`src/rtl/eeprom_pkg.sv`:
```
// Shared definitions for the EEPROM byte sequencer: FSM encoding and write-cycle timing.
package eeprom_pkg;

    typedef enum logic [2:0] {
        IDLE,
        ISSUE,
        WAIT_BUSY,
        WAIT_DONE,
        WR_WAIT,
        NEXT,
        FINISH
    } state_t;

    localparam int unsigned HZ_PER_MHZ = 1_000_000;

    // Cycles the EEPROM needs to commit a byte, derived from clock rate and wait time.
    function automatic int unsigned calc_wr_wait_cyc(input int unsigned sys_clk_hz,
                                                     input int unsigned wait_us);
        return (sys_clk_hz / HZ_PER_MHZ) * wait_us;
    endfunction

endpackage

```
`src/rtl/eeprom_buf_ram.sv`:
```
// Byte buffer for the sequencer: one write port, one registered read port with read enable.
module eeprom_buf_ram #(
    parameter int DEPTH = 16,
    parameter int AW    = $clog2(DEPTH)
) (
    input  logic          sys_clk,
    input  logic          we,
    input  logic [AW-1:0] waddr,
    input  logic [7:0]    wdata,
    input  logic          re,
    input  logic [AW-1:0] raddr,
    output logic [7:0]    rdata
);

    logic [7:0] mem [DEPTH];

    always_ff @(posedge sys_clk) begin
        if (we) mem[waddr] <= wdata;
        if (re) rdata <= mem[raddr];
    end

endmodule

```
`src/rtl/eeprom_seq_ctrl.sv`:
```
// Splits a multi-byte EEPROM request into single-byte IIC driver operations,
// with per-byte retry on ACK failure and the EEPROM write-cycle wait between writes.
module eeprom_seq_ctrl
    import eeprom_pkg::*;
#(
    parameter int SYS_CLK       = 50_000_000,
    parameter int ADDR_BYTE_NUM = 1,
    parameter int BUF_DEPTH     = 16,
    parameter int WR_WAIT_US    = 5000,
    parameter int MAX_RETRY     = 3,
    localparam int AW           = $clog2(BUF_DEPTH),
    localparam int WAW          = ADDR_BYTE_NUM * 8
) (
    input  logic           sys_clk,
    input  logic           sys_rst,
    input  logic           req_start,
    input  logic           req_rw,
    input  logic [WAW-1:0] req_addr,
    input  logic [AW:0]    req_len,
    output logic           req_ready,
    input  logic           buf_we,
    input  logic [AW-1:0]  buf_waddr,
    input  logic [7:0]     buf_wdata,
    output logic [7:0]     rd_data,
    output logic [AW-1:0]  rd_index,
    output logic           rd_valid,
    output logic           done,
    output logic           error,
    output logic           iic_start,
    input  logic           iic_ready,
    output logic           iic_rw_flag,
    output logic [WAW-1:0] iic_word_addr,
    output logic [7:0]     iic_wdata,
    input  logic [7:0]     iic_rdata,
    input  logic           iic_rdata_valid,
    input  logic           iic_ack_error
);

    localparam int RW = $clog2(MAX_RETRY + 2);
    localparam logic [RW-1:0] RETRY_MAX   = RW'(MAX_RETRY);
    localparam logic [31:0]   WR_WAIT_CYC = calc_wr_wait_cyc(SYS_CLK, WR_WAIT_US);

    state_t         state;
    logic           rw_q;
    logic [WAW-1:0] addr_q;
    logic [AW:0]    len_q;
    logic [AW-1:0]  idx;
    logic [RW-1:0]  retry;
    logic           ack_err;
    logic [31:0]    wait_cnt;

    logic [AW:0]    idx_nx;
    logic           last;
    logic           rd_strobe;

    logic           ram_we;
    logic [AW-1:0]  ram_waddr;
    logic [7:0]     ram_wdata;
    logic           ram_re;
    logic [AW-1:0]  ram_raddr;
    logic [7:0]     ram_rdata;

    assign idx_nx    = {1'b0, idx} + (AW+1)'(1);
    assign last      = (idx_nx == len_q);
    assign rd_strobe = rw_q && iic_rdata_valid && (state == WAIT_BUSY || state == WAIT_DONE);

    // The read port only fires the cycle before ISSUE, so the byte sent is frozen
    // at that point even if ISSUE stalls on a busy driver.
    always_comb begin
        ram_we    = 1'b0;
        ram_waddr = buf_waddr;
        ram_wdata = buf_wdata;
        ram_re    = 1'b0;
        ram_raddr = idx;
        case (state)
            IDLE: begin
                ram_we    = buf_we;
                ram_re    = 1'b1;
                ram_raddr = '0;
            end
            NEXT: begin
                ram_re = 1'b1;
                if (!ack_err && !last) ram_raddr = idx_nx[AW-1:0];
            end
            WAIT_BUSY, WAIT_DONE: begin
                if (rd_strobe) begin
                    ram_we    = 1'b1;
                    ram_waddr = idx;
                    ram_wdata = iic_rdata;
                end
            end
            default: ;
        endcase
    end

    eeprom_buf_ram #(
        .DEPTH (BUF_DEPTH),
        .AW    (AW)
    ) u_buf (
        .sys_clk (sys_clk),
        .we      (ram_we),
        .waddr   (ram_waddr),
        .wdata   (ram_wdata),
        .re      (ram_re),
        .raddr   (ram_raddr),
        .rdata   (ram_rdata)
    );

    always_ff @(posedge sys_clk or posedge sys_rst) begin
        if (sys_rst) begin
            state         <= IDLE;
            rw_q          <= 1'b0;
            addr_q        <= '0;
            len_q         <= '0;
            idx           <= '0;
            retry         <= '0;
            ack_err       <= 1'b0;
            wait_cnt      <= '0;
            req_ready     <= 1'b1;
            done          <= 1'b0;
            error         <= 1'b0;
            iic_start     <= 1'b0;
            iic_rw_flag   <= 1'b0;
            iic_word_addr <= '0;
            iic_wdata     <= '0;
            rd_data       <= '0;
            rd_index      <= '0;
            rd_valid      <= 1'b0;
        end else begin
            iic_start <= 1'b0;
            rd_valid  <= 1'b0;
            done      <= 1'b0;
            case (state)
                IDLE: begin
                    if (req_start) begin
                        rw_q      <= req_rw;
                        addr_q    <= req_addr;
                        len_q     <= req_len;
                        idx       <= '0;
                        retry     <= '0;
                        error     <= 1'b0;
                        req_ready <= 1'b0;
                        state     <= (req_len == '0) ? FINISH : ISSUE;
                    end
                end
                ISSUE: begin
                    if (iic_ready) begin
                        iic_start     <= 1'b1;
                        iic_rw_flag   <= rw_q;
                        iic_word_addr <= addr_q;
                        iic_wdata     <= ram_rdata;
                        ack_err       <= 1'b0;
                        state         <= WAIT_BUSY;
                    end
                end
                WAIT_BUSY: begin
                    if (iic_ack_error) ack_err <= 1'b1;
                    if (!iic_ready) state <= WAIT_DONE;
                end
                WAIT_DONE: begin
                    if (iic_ack_error) ack_err <= 1'b1;
                    if (iic_ready) begin
                        wait_cnt <= '0;
                        state    <= rw_q ? NEXT : WR_WAIT;
                    end
                end
                WR_WAIT: begin
                    if (wait_cnt + 32'd1 >= WR_WAIT_CYC) state <= NEXT;
                    else wait_cnt <= wait_cnt + 32'd1;
                end
                NEXT: begin
                    if (ack_err) begin
                        if (retry < RETRY_MAX) begin
                            retry <= retry + RW'(1);
                            state <= ISSUE;
                        end else begin
                            error <= 1'b1;
                            state <= FINISH;
                        end
                    end else if (last) begin
                        state <= FINISH;
                    end else begin
                        idx    <= idx_nx[AW-1:0];
                        addr_q <= addr_q + WAW'(1);
                        retry  <= '0;
                        state  <= ISSUE;
                    end
                end
                FINISH: begin
                    done      <= 1'b1;
                    req_ready <= 1'b1;
                    state     <= IDLE;
                end
                default: state <= IDLE;
            endcase
            if (rd_strobe) begin
                rd_data  <= iic_rdata;
                rd_index <= idx;
                rd_valid <= 1'b1;
            end
        end
    end

endmodule

```
`config.mk`:
```
export PLATFORM = ihp-sg13g2
export DESIGN_NAME = eeprom_seq_ctrl
export DESIGN_NICKNAME = d
export VERILOG_FILES = /design/src/rtl/eeprom_pkg.sv /design/src/rtl/eeprom_buf_ram.sv /design/src/rtl/eeprom_seq_ctrl.sv
export SDC_FILE = /design/constraint.sdc
export NUM_CORES = 1
export LEC_CHECK = 0
export BUFFER_PORTS_ARGS = -buffer_cell sg13g2_buf_2
export CAP_MARGIN = 10
export CORE_UTILIZATION = 54
export DETAILED_ROUTE_END_ITERATION = 6
export PLACE_DENSITY = 0.85
export RECOVER_POWER = 50
export SLEW_MARGIN = 20
export SYNTH_ARGS = -nofsm -noshare
export SYNTH_HDL_FRONTEND = slang
export SYNTH_SLANG_ARGS = --single-unit
```
`constraint.sdc`:
```
create_clock -name sys_clk -period 2.23 [get_ports sys_clk]
set_input_delay 0.5575 -clock sys_clk [delete_from_list [all_inputs] [get_ports sys_clk]]
set_output_delay 0.5575 -clock sys_clk [all_outputs]
set_load 0.01 [all_outputs]
```
# Word-level counts from Yosys, hierarchy flattened
# Memory sizes are Yosys's and may differ from the RTL's. A register that Yosys moved wholly into a read port is not among the register bits.
# Cells that the tools add are included.
dict set report word_totals {
  mem_bits_rw 128
  wordCells 117
  romBits 0
  latch_bits 0
  in_bits 41
  n_memories 1
  out_inout_bits 34
  regBits 91
}
# memory words word_bits rd rd_ports_with_merged_regs wr line
set memory_table {}
lappend memory_table {u_buf.mem 16 8 1 1 1 eeprom_buf_ram.sv:15} ;# logic [7:0] mem [DEPTH];
dict set report classes {
  div 0
  n_bitwise 0
  magnitude_cmp 2
  n_mul 0
  n_addsub 4
  n_eq_ne 20
  reduce_logical 23
  mux 49
  n_shift 0
}
# cell n
set ops {}
lappend ops {{$mux 32} 2}
lappend ops {{$pmux 32 s2} 1}
lappend ops {{$mux 8} 5}
lappend ops {{$mux 3} 13}
lappend ops {{$add 32x1->32 const B} 1}
lappend ops {{$ge 32x18->1 const B} 1}
lappend ops {{$mux 4} 6}
lappend ops {{$ne 2x2->1 const B} 10}
lappend ops {{$pmux 3 s6} 1}
lappend ops {{$pmux 4 s2} 2}
lappend ops {{$pmux 8 s2} 1}
lappend ops {{$mux 1} 13}
lappend ops {{$reduce_and 4->1} 3}
lappend ops {{$eq 3x3->1 const B} 3}
lappend ops {{$add 8x1->8 const B} 1}
lappend ops {{$pmux 1 s2} 4}
lappend ops {{$reduce_bool 2->1} 4}
lappend ops {{$eq 3x2->1 const B} 2}
lappend ops {{$ne 3x3->1 const B} 2}
lappend ops {{$pmux 3 s2} 1}
lappend ops {{$reduce_and 2->1} 3}
lappend ops {{$reduce_and 3->1} 2}
lappend ops {{$add 4x1->5 const B} 1}
lappend ops {{$eq 5x5->1} 1}
lappend ops {{11 further kinds} 15}

# Longest topological paths before layout
# Gate-level depths: netlist (run 1).
dict set report depth {
  ltp_word 7
  depth_mapped 15
  ltp_nobuf 9
}

# By module
# From an unflattened synthesis (run 1), not the netlist that was laid out.
dict set report unflattened {
  hier_cells 929
  hier_area_um2 20397.1
}
# module cells_each area_per_inst_um2 instances seq_area_each_um2
set modules_own_cells {}
lappend modules_own_cells {eeprom_buf_ram 441 11819.0 1 6662.5}
lappend modules_own_cells {eeprom_seq_ctrl 488 8578.1 1 4458.0}

# Worst setup path after synthesis (run 1)
# OpenSTA, ideal clock, no wires.
dict set report synth_path {
  path_kind {flip-flop to flip-flop}
  start {register idx[1]}
  end {register u_buf.rdata[6] (read register of u_buf.mem)}
  t_arrival_ps 1746
  period_less_slack_ps 1870
  path_buffers 5
  stages_incl_launch_ff 15
  path_slack_ps 360
  setup_time_ps 125
  required_time_ps 2105
  path_cell_list {dfrbpq_1 > buf_4 > and3_1 > buf_2 > mux2_1 > and3_1 > o21ai_1 > buf_1 > a21o_1 > buf_8 > buf_4 > mux2_1 > mux2_1 > a221oi_1 > o21ai_1}
}
dict set report synth_between {
  elab_chain_len 6
}
# element line
set synth_lines {}
lappend synth_lines {{start, declared} eeprom_seq_ctrl.sv:47} ;# logic [AW-1:0] idx;
lappend synth_lines {{start signal, assigned} eeprom_seq_ctrl.sv:183} ;# idx <= idx_nx[AW-1:0];
lappend synth_lines {{$add 4x1->5} eeprom_seq_ctrl.sv:63} ;# assign idx_nx = {1'b0, idx} + (AW+1)'(1);
lappend synth_lines {{$eq 5x5->1} eeprom_seq_ctrl.sv:64} ;# assign last = (idx_nx == len_q);
lappend synth_lines {{$logic_not 1->1} eeprom_seq_ctrl.sv:83} ;# if (!ack_err && !last) ram_raddr = idx_nx[AW-1:0];
lappend synth_lines {{$logic_and 1x1->1} eeprom_seq_ctrl.sv:83}
lappend synth_lines {{$mux 4} eeprom_seq_ctrl.sv:83}
lappend synth_lines {{$pmux 4 s2 *} eeprom_seq_ctrl.sv:75} ;# case (state)
lappend synth_lines {{end, declared} eeprom_buf_ram.sv:12} ;# output logic [7:0] rdata
# Mark *: on every way between the ends. The rest lies on a longest branch, timed or not.
# A chain may end at the register's enable or synchronous reset.

# Final worst setup path (run 1)
dict set report layout_path {
  start {register wait_cnt[0]}
  end {register wait_cnt[10]}
}
dict set report layout_between {
  elab_chain_len 4
  elab_cells_between_ends 6
  cone_classes {1 x add/sub; 1 x order compare; 1 x eq/ne; 2 x mux; 1 x reduce/logical}
}
# element line
set layout_lines {}
lappend layout_lines {{start, declared} eeprom_seq_ctrl.sv:50} ;# logic [31:0] wait_cnt;
lappend layout_lines {{start signal, assigned} eeprom_seq_ctrl.sv:169} ;# else wait_cnt <= wait_cnt + 32'd1;
lappend layout_lines {{$add 32x1->32 *} {eeprom_seq_ctrl.sv:168, eeprom_seq_ctrl.sv:169}}
lappend layout_lines {{$ge 32x18->1} eeprom_seq_ctrl.sv:168} ;# if (wait_cnt + 32'd1 >= WR_WAIT_CYC) state <= NEXT;
lappend layout_lines {{$ne 2x2->1 (no line)} -}
lappend layout_lines {{$reduce_and 3->1 (no line)} -}
# Mark *: on every way between the ends. The rest lies on a longest branch, timed or not. The select of a mux whose other input is x is not followed.

==> reports/summary.txt, run 1 <==
CELLS AND AREA
--------------------------------------------------------------------------------------------------
Most common library cell in the layout ignoring fill and taps .......................     dfrbpq_1
Leading cell types in the layout, fill and taps excluded ............................ dfrbpq_1, mux2_1, tiehi, buf_1, o21ai_1
Final net count .....................................................................         1329
Proportion of layout cells with a drive suffix above 1 ..............................        8.91%
Final-layout fill cell count ........................................................         1757
Number of antenna repair diodes .....................................................            0
Synth-to-layout area growth .........................................................        16.2%

SETUP PATH
--------------------------------------------------------------------------------------------------
Kind of start point of the critical path ............................................     register
Capturing element type of the critical path .........................................     register
Worst Path Class, Setup ............................................................. register to register
Slowest library cell on the worst path ..............................................     dfrbpq_1
Cell-by-cell listing of the critical path ........................................... and3_2 -> and4_1 -> and4_2 -> and4_1 -> nand4_1 -> o21ai_1 -> buf_2 -> buf_4 -> buf_1 -> nand3_1 -> o21ai_1
Worst setup slack for register-to-register paths ....................................      0.11 ns
Required time worst endpoint ........................................................      2.38 ns
Critical R2R Capture ................................................................ wait_cnt[10]
Count of buffering cells on the critical path with inverters included ...............            3
Crit path largest cell delay ........................................................      0.24 ns
Largest delay share family, worst path .............................................. simple AND/OR/NAND/NOR gates
Number of cells traversed by the worst register-to-register path ....................           11
Crit path max fanout ................................................................            7
Source of the worst register-to-register timing path ................................  wait_cnt[0]
Crit path DAT .......................................................................      2.28 ns

TIMING
--------------------------------------------------------------------------------------------------
Max-slew violation count ............................................................            0
Relative slew slack .................................................................        80.1%
Final Hold Vio Count ................................................................            0
RSZ-0062 raised after global routing ................................................           no
F_max ...............................................................................      471 MHz
Worst hold margin ...................................................................     0.278 ns
Worst-case clock skew ...............................................................    0.0105 ns
Period utilisation layout ...........................................................        95.2%
Number of setup violations in the final report ......................................            0
Slew of the pin with the lowest slew margin .........................................     0.499 ns
Max-fanout violation count ..........................................................            0
Setup tns final .....................................................................         0 ns
Final min period ....................................................................      2.12 ns

FLOW RUN
--------------------------------------------------------------------------------------------------
Number of max-capacitance violations reported .......................................            0

FLOORPLAN
--------------------------------------------------------------------------------------------------
Initial Util ........................................................................        54.8%
Area of the core region .............................................................  37500 sq um
Die area ............................................................................  52900 sq um
Chip Width ..........................................................................  230 microns
I/O pin total .......................................................................           75
FP Rows .............................................................................           51
Count of inserted tapcells ..........................................................            0
Die Height ..........................................................................  230 microns

GLOBAL ROUTE
--------------------------------------------------------------------------------------------------
Maximum number of pins on one net before global-route repair ........................            9
Number of antenna violations at the first check in global routing ...................            0
Wire length of the first global-routing pass ........................................ 58900 microns
Total congestion overflow ...........................................................            0
Number of global-route vias before repair ...........................................         8502
Overall Global Routing Usage ........................................................        9.50%

CLOCK NETWORK
--------------------------------------------------------------------------------------------------
Buffer cell driving the clock tree root .............................................        buf_8
Cts bufs inserted ...................................................................           38
Number of sinks handled by clock tree synthesis .....................................          227
Clock transition time at the flip-flop clock pins of the worst setup and hold paths .      0.02 ns
Worst-case clock buffer depth .......................................................            3
Number of H-tree levels .............................................................            3
Clock tree from TritonCTS ...........................................................         done
Clock latency of the later-clocked register in the worst-skew pair ..................      0.29 ns

POWER AND IR DROP
--------------------------------------------------------------------------------------------------
Leakage .............................................................................      1020 nW
Maximum VDD drop ....................................................................      10.4 mV
P per Cell Area .....................................................................  636 nW/um^2

ROUTING
--------------------------------------------------------------------------------------------------
Number of routed nets with antenna violations .......................................            0
Detailed router's first-iteration violation count ...................................          690
Total Wirelength .................................................................... 37800 microns
Drc violations ......................................................................            0
Initial DRT Pass Iterations .........................................................            5
Routed length per placed instance ................................................... 29.3 microns
Via total after detailed routing ....................................................         8284
Post-detailed-route via-to-cell ratio ...............................................         6.42

YOSYS
--------------------------------------------------------------------------------------------------
Yosys cell types ....................................................................           34
Flop and latch count out of synthesis ...............................................          227
Library cell occupying the most area in the post-synthesis netlist ..................     dfrbpq_1
Leading post-synthesis cells by cell area ........................................... dfrbpq_1, mux2_1, o21ai_1
Warnings from Yosys .................................................................            1
Portion of the post-synthesis area used by sequential elements ......................        54.2%
Post-Synthesis Cell Area ............................................................  20500 sq um
Area share of the largest cell type after synthesis .................................        54.2%
Mean cell area of the mapped netlist ................................................   19.9 sq um
Cell count after synthesis ..........................................................         1029

PLACEMENT
--------------------------------------------------------------------------------------------------
HPWL after detailed placement ....................................................... 29000 microns
# port buffers ......................................................................           74
Final estimated routing congestion in global placement ..............................        0.527

MIN PATH
--------------------------------------------------------------------------------------------------
Number of cells traversed by the worst hold path ....................................            1
Min-delay worst type ................................................................ register to register
Hold Path End .......................................................................     retry[2]
Hold path startpoint ................................................................     retry[2]

STATUS
--------------------------------------------------------------------------------------------------
Run status .......................................................................... finished, final reports clean

cell type report:
class                   count  area [sq um]  share of cell area (%)
repair buffers            185          1560                    6.53
tie cells                 136           987                    4.14
flip-flops and latches    227         11100                    46.6
inverters                  28           152                   0.639
multi-input cells         672          8320                    34.9
clock buffers              42          1710                    7.17
through the flow:
step / util [%] / cell area [sq um] / cells / total power, W / worst slack [ns]
2_1_floorplan: - / 21500 / 1164 / 0.0106 / 0.360
3_3_place_gp: 59.2 / 22200 / 1247 / 0.0114 / 0.165
3_5_place_dp: 59.2 / 22200 / 1247 / 0.0116 / 0.103
4_1_cts: 63.8 / 23900 / 1289 / 0.0152 / 0.0828
5_1_grt: 63.6 / 23900 / 1290 / 0.0158 / 0.00506
6_report: 63.6 / 23900 / 1290 / 0.0152 / 0.106
synthesized netlist by cell type:
cell and instances:
tiehi 1, or3_1 1, and3_1 6, nor4_1 11, nand4_1 29, and3_2 1
a221oi_1 3, nor2b_1 6, or2_1 13, a21oi_2 2, o21ai_1 79, or4_1 10
nand3_1 31, and4_1 4, mux2_1 202, xnor2_1 3, inv_1 28, a21o_1 10
nor2_1 57, and4_2 1, dfrbpq_1 227, mux4_1 10, nor2_2 2, buf_8 5
buf_2 16, nand2b_1 13, and2_1 29, nand2_1 74, nor3_1 14, a21oi_1 37
nand3b_1 16, buf_4 11, a22oi_1 8, buf_1 69
where the power goes:
group | internal (W) | switching (W)
Combinational | 0.00162 | 0.00147
Clock | 0.00244 | 0.00119
Sequential | 0.00776 | 0.000697
registers in the layout, summed over array words and instances (netlist names), 3 cells and up:
signal         flops
idx                4
wait_cnt          32
retry              3
iic_wdata          8
rd_index           4
state              3
u_buf.mem        128
len_q              5
iic_word_addr      8
u_buf.rdata        8
addr_q             8
rd_data            8
how the worst max path moves through the flow:
stage                      from             end  slack, ns  depth (start not counted)
CTS                 wait_cnt[0]     wait_cnt[2]       0.08                         10
global route             idx[0]  u_buf.rdata[4]      0.005                         10
floorplan                idx[1]  u_buf.rdata[6]       0.36                         14
finish              wait_cnt[0]    wait_cnt[10]       0.11                         11
detailed placement  wait_cnt[0]     wait_cnt[2]       0.10                         10
global placement    wait_cnt[0]     wait_cnt[2]       0.17                         10
per-layer routing:
| metal | vias up | wire length, microns | track usage [%] |
|---|---|---|---|
| Metal2 | 3812 | 20000 | 24.3 |
| Metal1 | 4185 | - | - |
| Metal4 | 11 | 1620 | 0.182 |
| Metal5 | - | 56 | 0 |
| Metal3 | 276 | 16100 | 14.5 |
kinds of logic (layout without fill, tap and decap cells):
family / count (synthesis) / count (layout) / synth area share [%]
simple gates: 318 / 318 / 14.1
flops: 227 / 227 / 54.2
mux: 212 / 212 / 19.7
compound gates: 139 / 139 / 6.52
buf+inv: 129 / 255 / 5.24
xor+xnor: 3 / 3 / 0.212
other cells: 1 / 136 / 0.0354
what timing repair did:
item,CTS,global route
hold buffers,0,0
setup endpoints to repair,0,7
setup buffers,0,1
resized for setup,0,3
No activity file was read; power rests on OpenSTA's default activity.
==> run 2, diff against run 1 <==
- RECOVER_POWER: 50 -> default
- SETUP_SLACK_MARGIN: default -> 0.2
==> run 2 against run 1 <==
Count of clock-buffer cells in the layout is the same. Combinational power grew 4%. Global-route usage is essentially flat. Maximum frequency grew 9.0%. Power grew 0.99%. Final cell count grew 1.3%. Critical path type unchanged. Critical endpoint is now wait_cnt[18]. Largest power group unchanged.
==> reports/summary.txt, run 2 (synthesis results as in run 1) <==
GLOBAL ROUTE
--------------------------------------------------------------------------------------------------
Wire length of the first global-routing pass ........................................ 59000 microns   +0.27%
Number of antenna violations at the first check in global routing ...................            0   unchanged
Maximum number of pins on one net before global-route repair ........................            9   unchanged
Number of global-route vias before repair ...........................................         8548   +0.54%
Total congestion overflow ...........................................................            0   unchanged
Overall Global Routing Usage ........................................................        9.52%   +0.018 points

STATUS
--------------------------------------------------------------------------------------------------
Run status .......................................................................... finished, final reports clean

FLOORPLAN
--------------------------------------------------------------------------------------------------
Die area ............................................................................  52900 sq um   unchanged
Area of the core region .............................................................  37500 sq um   unchanged
Count of inserted tapcells ..........................................................            0   unchanged
FP Rows .............................................................................           51   unchanged
Die Height ..........................................................................  230 microns   unchanged
I/O pin total .......................................................................           75   unchanged
Chip Width ..........................................................................  230 microns   unchanged
Initial Util ........................................................................        54.8%   unchanged

ROUTING
--------------------------------------------------------------------------------------------------
Number of routed nets with antenna violations .......................................            0   unchanged
Via total after detailed routing ....................................................         8374   +1.1%
Routed length per placed instance ................................................... 29.3 microns   +0.19%
Drc violations ......................................................................            0   unchanged
Post-detailed-route via-to-cell ratio ...............................................         6.41   -0.23%
Detailed router's first-iteration violation count ...................................          612   -11%
Total Wirelength .................................................................... 38400 microns   +1.5%
Initial DRT Pass Iterations .........................................................            5   unchanged

CELLS AND AREA
--------------------------------------------------------------------------------------------------
Proportion of layout cells with a drive suffix above 1 ..............................        13.7%   +4.8 points
Most common library cell in the layout ignoring fill and taps .......................     dfrbpq_1
Synth-to-layout area growth .........................................................        17.7%
Largest regs ........................................................................ u_buf.mem (128), wait_cnt (32)
Leading cell types in the layout, fill and taps excluded ............................ dfrbpq_1, mux2_1, tiehi, buf_2, buf_1
Biggest register ....................................................................    u_buf.mem
Number of antenna repair diodes .....................................................            0   unchanged
Final net count .....................................................................         1346   +1.3%
Max reg flops .......................................................................          128   unchanged

PLACEMENT
--------------------------------------------------------------------------------------------------
Final estimated routing congestion in global placement ..............................        0.527   unchanged
# port buffers ......................................................................           74   unchanged
HPWL after detailed placement ....................................................... 29000 microns   unchanged

CLOCK NETWORK
--------------------------------------------------------------------------------------------------
Hold buffer count at cts ............................................................            0   unchanged
Clock latency of the later-clocked register in the worst-skew pair ..................      0.29 ns   about the same
Buffer cell driving the clock tree root .............................................        buf_8
Number of sinks handled by clock tree synthesis .....................................          227   unchanged
Worst-case clock buffer depth .......................................................            3   unchanged
Cts bufs inserted ...................................................................           38   unchanged
Clock tree from TritonCTS ...........................................................         done
Clock transition time at the flip-flop clock pins of the worst setup and hold paths .      0.02 ns   about the same
Number of H-tree levels .............................................................            3   unchanged

TIMING
--------------------------------------------------------------------------------------------------
RSZ-0062 raised after global routing ................................................          yes
Max-fanout violation count ..........................................................            0   unchanged
Number of setup violations in the final report ......................................            0   unchanged
Worst-case clock skew ...............................................................   0.00990 ns   -0.000601 ns
Setup tns final .....................................................................         0 ns   unchanged
Final min period ....................................................................      1.95 ns   -0.176 ns
Period utilisation layout ...........................................................        87.3%   -7.9 points
Final Hold Vio Count ................................................................            0   unchanged
Relative slew slack .................................................................        87.8%   +7.7 points
Slew of the pin with the lowest slew margin .........................................     0.305 ns   -0.194 ns
F_max ...............................................................................      513 MHz   +9.0%
Max-slew violation count ............................................................            0   unchanged
Worst hold margin ...................................................................     0.277 ns   -0.00127 ns

SETUP PATH
--------------------------------------------------------------------------------------------------
Worst Path Class, Setup ............................................................. register to register
Required time worst endpoint ........................................................      2.40 ns   +0.02 ns
Largest delay share family, worst path .............................................. simple AND/OR/NAND/NOR gates
Capturing element type of the critical path .........................................     register
Crit path largest cell delay ........................................................      0.22 ns   -0.02 ns
Crit path max fanout ................................................................            7   unchanged
Cell-by-cell listing of the critical path ........................................... and3_2 -> and4_1 -> and4_2 -> and4_2 -> nand4_1 -> o21ai_1 -> buf_1 -> a21oi_2 -> buf_2 -> buf_2 -> and2_1
Slowest library cell on the worst path ..............................................     dfrbpq_2
Worst setup slack for register-to-register paths ....................................      0.28 ns   +0.18 ns
Kind of start point of the critical path ............................................     register
Count of buffering cells on the critical path with inverters included ...............            3   unchanged
Crit path DAT .......................................................................      2.12 ns   -0.16 ns

POWER AND IR DROP
--------------------------------------------------------------------------------------------------
Maximum VDD drop ....................................................................      9.48 mV   -8.6%
P per Cell Area .....................................................................  634 nW/um^2   -0.32%
Leakage .............................................................................      1010 nW   -1.0%

MIN PATH
--------------------------------------------------------------------------------------------------
Min-delay worst type ................................................................ register to register

FLOW RUN
--------------------------------------------------------------------------------------------------
Number of max-capacitance violations reported .......................................            0   unchanged

==> run 2: cell types whose count changed in the layout (fill, tap and decap cells not counted), moves of 2 or more <==
cell,previous run,this run
a21oi_1,37,34
a21oi_2,2,5
buf_1,119,89
buf_2,57,99
buf_4,4,6
buf_8,14,17
dfrbpq_1,227,222
dfrbpq_2,0,5
nand2_1,74,71
nand2_2,0,3
==> run 2: worst paths after layout <==
kind                             startpoint      endpoint  cells past startpoint
worst max-delay path            wait_cnt[0]  wait_cnt[18]                     11
worst min-delay path               retry[2]      retry[2]                      1
worst max register to register  wait_cnt[0]  wait_cnt[18]                     11
worst min register to register     retry[2]      retry[2]                      1
max in group asynchronous           sys_rst  wait_cnt[27]                      4
min in group asynchronous           sys_rst  wait_cnt[19]                      2
==> run 2: per-stage QoR <==
step	instance area (sq um)	setup WS, ns	power, W	cells	util [%]
2_1_floorplan	21500	0.360	0.0106	1164	-
3_3_place_gp	22200	0.165	0.0114	1247	59.2
3_5_place_dp	22200	0.103	0.0116	1247	59.2
4_1_cts	23900	0.230	0.0153	1293	63.9
5_1_grt	24200	0.161	0.0159	1307	64.5
6_report	24200	0.282	0.0153	1307	64.5
==> run 2: routing by layer <==
metal / global-route usage, % / wire length [microns] / up-vias
Metal4: 0.248 / 1390 / 12
Metal1: - / - / 4221
Metal3: 14.5 / 16200 / 259
Metal2: 24.3 / 20700 / 3882
Metal5: 0 / 73 / -
==> run 2: worst reg2reg max path, stage by stage, from the launching register on <==
cell,delay [ns]
dfrbpq_2,0.22
and3_2,0.16
and4_1,0.18
and4_2,0.20
and4_2,0.20
nand4_1,0.13
o21ai_1,0.21
buf_1,0.13
a21oi_2,0.09
buf_2,0.14
buf_2,0.10
and2_1,0.08
==> run 2: repair_timing <==
| item | CTS | global route |
|---|---|---|
| pin swaps | 3 | 11 |
| endpoints found under the setup margin | 25 | 91 |
| endpoints found under the hold margin | 0 | 0 |
| setup buffers | 4 | 14 |
| gates resized for setup | 9 | 23 |
==> run 2: area by class of cell <==
cell class / instances / area [sq um]
clock buffer: 42 / 1710
fill: 1717 / 13300
inverter: 28 / 154
multi-input combinational: 672 / 8360
sequential: 227 / 11100
tie: 136 / 987
timing repair buffer: 202 / 1820
==> run 2: power by group <==
group | total, W | switching (W) | internal (W)
sequential | 0.00847 | 0.000705 | 0.00776
combinational | 0.00322 | 0.00150 | 0.00172
clock | 0.00364 | 0.00120 | 0.00244
total | 0.0153 | 0.00341 | 0.0119
==> run 3, diff against run 2 <==
- MAX_ROUTING_LAYER: default -> Metal4
- SLEW_MARGIN: 20 -> 40
==> run 3 against run 2 <==
Die area did not move. Hold slack improved by 0.0014 ns. Via count increased by 0.24%. Maximum frequency barely moved. Clock power hardly changed. Final cell count stayed put. Critical path depth unchanged. Register-to-register slack about the same. Worst setup slack got worse by 0.0018 ns. Highest routed layer is now Metal4.
==> reports/summary.txt, run 3 (synthesis results as in run 1) <==
CELLS AND AREA
--------------------------------------------------------------------------------------------------
Largest regs ........................................................................ u_buf.mem (128), wait_cnt (32)
Final net count .....................................................................         1346   unchanged
Biggest register ....................................................................    u_buf.mem
Most common library cell in the layout ignoring fill and taps .......................     dfrbpq_1
Max reg flops .......................................................................          128   unchanged
Number of antenna repair diodes .....................................................            0   unchanged
Proportion of layout cells with a drive suffix above 1 ..............................        13.7%   unchanged
Synth-to-layout area growth .........................................................        17.7%   unchanged
Leading cell types in the layout, fill and taps excluded ............................ dfrbpq_1, mux2_1, tiehi, buf_2, buf_1
Final cell count without fillers ....................................................         1307   unchanged

CLOCK NETWORK
--------------------------------------------------------------------------------------------------
Number of sinks handled by clock tree synthesis .....................................          227   unchanged
Buffer cell driving the clock tree root .............................................        buf_8
Number of H-tree levels .............................................................            3   unchanged
Worst-case clock buffer depth .......................................................            3   unchanged
Clock tree from TritonCTS ...........................................................         done
Cts bufs inserted ...................................................................           38   unchanged
Clock transition time at the flip-flop clock pins of the worst setup and hold paths .      0.02 ns   about the same
Clock latency of the later-clocked register in the worst-skew pair ..................      0.29 ns   about the same

FLOORPLAN
--------------------------------------------------------------------------------------------------
Die Height ..........................................................................  230 microns   unchanged
Chip Width ..........................................................................  230 microns   unchanged
Initial Util ........................................................................        54.8%   unchanged
Area of the core region .............................................................  37500 sq um   unchanged
FP Rows .............................................................................           51   unchanged
Count of inserted tapcells ..........................................................            0   unchanged
Die area ............................................................................  52900 sq um   unchanged
I/O pin total .......................................................................           75   unchanged

POWER AND IR DROP
--------------------------------------------------------------------------------------------------
Maximum VDD drop ....................................................................      9.49 mV   about the same
P per Cell Area .....................................................................  635 nW/um^2   about the same
Leakage .............................................................................      1010 nW   about the same
Power consumption ...................................................................     0.0153 W   about the same

STATUS
--------------------------------------------------------------------------------------------------
Run status .......................................................................... finished, final reports clean

ROUTING
--------------------------------------------------------------------------------------------------
Total Wirelength .................................................................... 38400 microns   about the same
Via total after detailed routing ....................................................         8394   +0.24%
Post-detailed-route via-to-cell ratio ...............................................         6.42   +0.24%
Detailed router's first-iteration violation count ...................................          644   +5.2%
Number of routed nets with antenna violations .......................................            0   unchanged
Routed length per placed instance ................................................... 29.4 microns   about the same
Initial DRT Pass Iterations .........................................................            5   unchanged
Drc violations ......................................................................            0   unchanged

FLOW RUN
--------------------------------------------------------------------------------------------------
Number of max-capacitance violations reported .......................................            0   unchanged

TIMING
--------------------------------------------------------------------------------------------------
F_max ...............................................................................      513 MHz   about the same
Setup tns final .....................................................................         0 ns   unchanged
Final Hold Vio Count ................................................................            0   unchanged
RSZ-0062 raised after global routing ................................................          yes
Max-slew violation count ............................................................            0   unchanged
Worst-case clock skew ...............................................................   0.00943 ns   -0.000471 ns
Final min period ....................................................................      1.95 ns   +0.00179 ns
Period utilisation layout ...........................................................        87.4%   about the same
Number of setup violations in the final report ......................................            0   unchanged
Relative slew slack .................................................................        88.3%   +0.43 points
Max-fanout violation count ..........................................................            0   unchanged
Slew of the pin with the lowest slew margin .........................................     0.294 ns   -0.0108 ns

GLOBAL ROUTE
--------------------------------------------------------------------------------------------------
Number of global-route vias before repair ...........................................         8575   +0.32%
Overall Global Routing Usage ........................................................        13.2%   +3.6 points
Wire length of the first global-routing pass ........................................ 59200 microns   +0.37%
Number of antenna violations at the first check in global routing ...................            0   unchanged
Maximum number of pins on one net before global-route repair ........................            9   unchanged
Total congestion overflow ...........................................................            0   unchanged

SETUP PATH
--------------------------------------------------------------------------------------------------
Worst Path Class, Setup ............................................................. register to register
Crit path DAT .......................................................................      2.11 ns   about the same
Source of the worst register-to-register timing path ................................  wait_cnt[2]
Required time worst endpoint ........................................................      2.39 ns   about the same
CP startpoint .......................................................................  wait_cnt[2]
Crit path max fanout ................................................................            5   -2
Kind of start point of the critical path ............................................     register
Capturing element type of the critical path .........................................     register

MIN PATH
--------------------------------------------------------------------------------------------------
Hold path startpoint ................................................................     retry[2]
Min-delay worst type ................................................................ register to register

PLACEMENT
--------------------------------------------------------------------------------------------------
# port buffers ......................................................................           74   unchanged
Final estimated routing congestion in global placement ..............................        0.657   +25%
HPWL after detailed placement ....................................................... 29000 microns   unchanged
Inst Count DP .......................................................................         1247   unchanged

==> run 3: per-layer routing <==
metal / routed length, microns / vias to the layer above / GRT usage, %
Metal3: 16200 / 237 / 14.5
Metal4: 1250 / 0 / 0.290
Metal2: 20900 / 3925 / 24.3
Metal1: - / 4232 / -
Metal5: 0 / - / -
==> run 3: final timing paths <==
path,endpoint,slack (ns),depth (start not counted)
max reg2reg,wait_cnt[16],0.28,11
max in group asynchronous,iic_wdata[3],1.11,4
min,retry[2],0.28,1
max,wait_cnt[16],0.28,11
min reg2reg,retry[2],0.28,1
min in group asynchronous,wait_cnt[19],0.57,2
==> run 3: layout make-up <==
cell class	count	area (sq um)
inverter	28	154
timing repair buffer	202	1820
multi-input combinational	672	8360
tie	136	987
sequential	227	11100
fill	1719	13300
clock buffer	42	1710
==> run 3: power breakdown <==
group | switching (W) | internal [W]
sequential | 0.000706 | 0.00776
combinational | 0.00151 | 0.00172
clock | 0.00120 | 0.00244
==> run 3: through the flow <==
stage	hold WS, ns	util (%)	worst slack (ns)	area (sq um)
6_report	0.278	64.5	0.280	24200
4_1_cts	0.275	63.9	0.230	23900
2_1_floorplan	0.254	-	0.360	21500
5_1_grt	0.285	64.5	0.152	24200
3_3_place_gp	0.266	59.2	0.165	22200
3_5_place_dp	0.267	59.2	0.103	22200
==> run 3: critical path, cell delays in order, from the launching register on <==
cell	delay, ns
dfrbpq_1	0.20
and3_2	0.17
and4_1	0.18
and4_2	0.20
and4_2	0.20
nand4_1	0.13
o21ai_1	0.21
buf_4	0.18
buf_1	0.09
buf_1	0.08
nand3_1	0.08
o21ai_1	0.10
==> run 3: what timing repair did <==
action | in CTS | in global routing
pin swaps | 3 | 10
hold endpoints to repair | 0 | 0
hold buffers | 0 | 0
setup buffers | 4 | 14
setup endpoints to repair | 25 | 91
gates resized for setup | 9 | 23
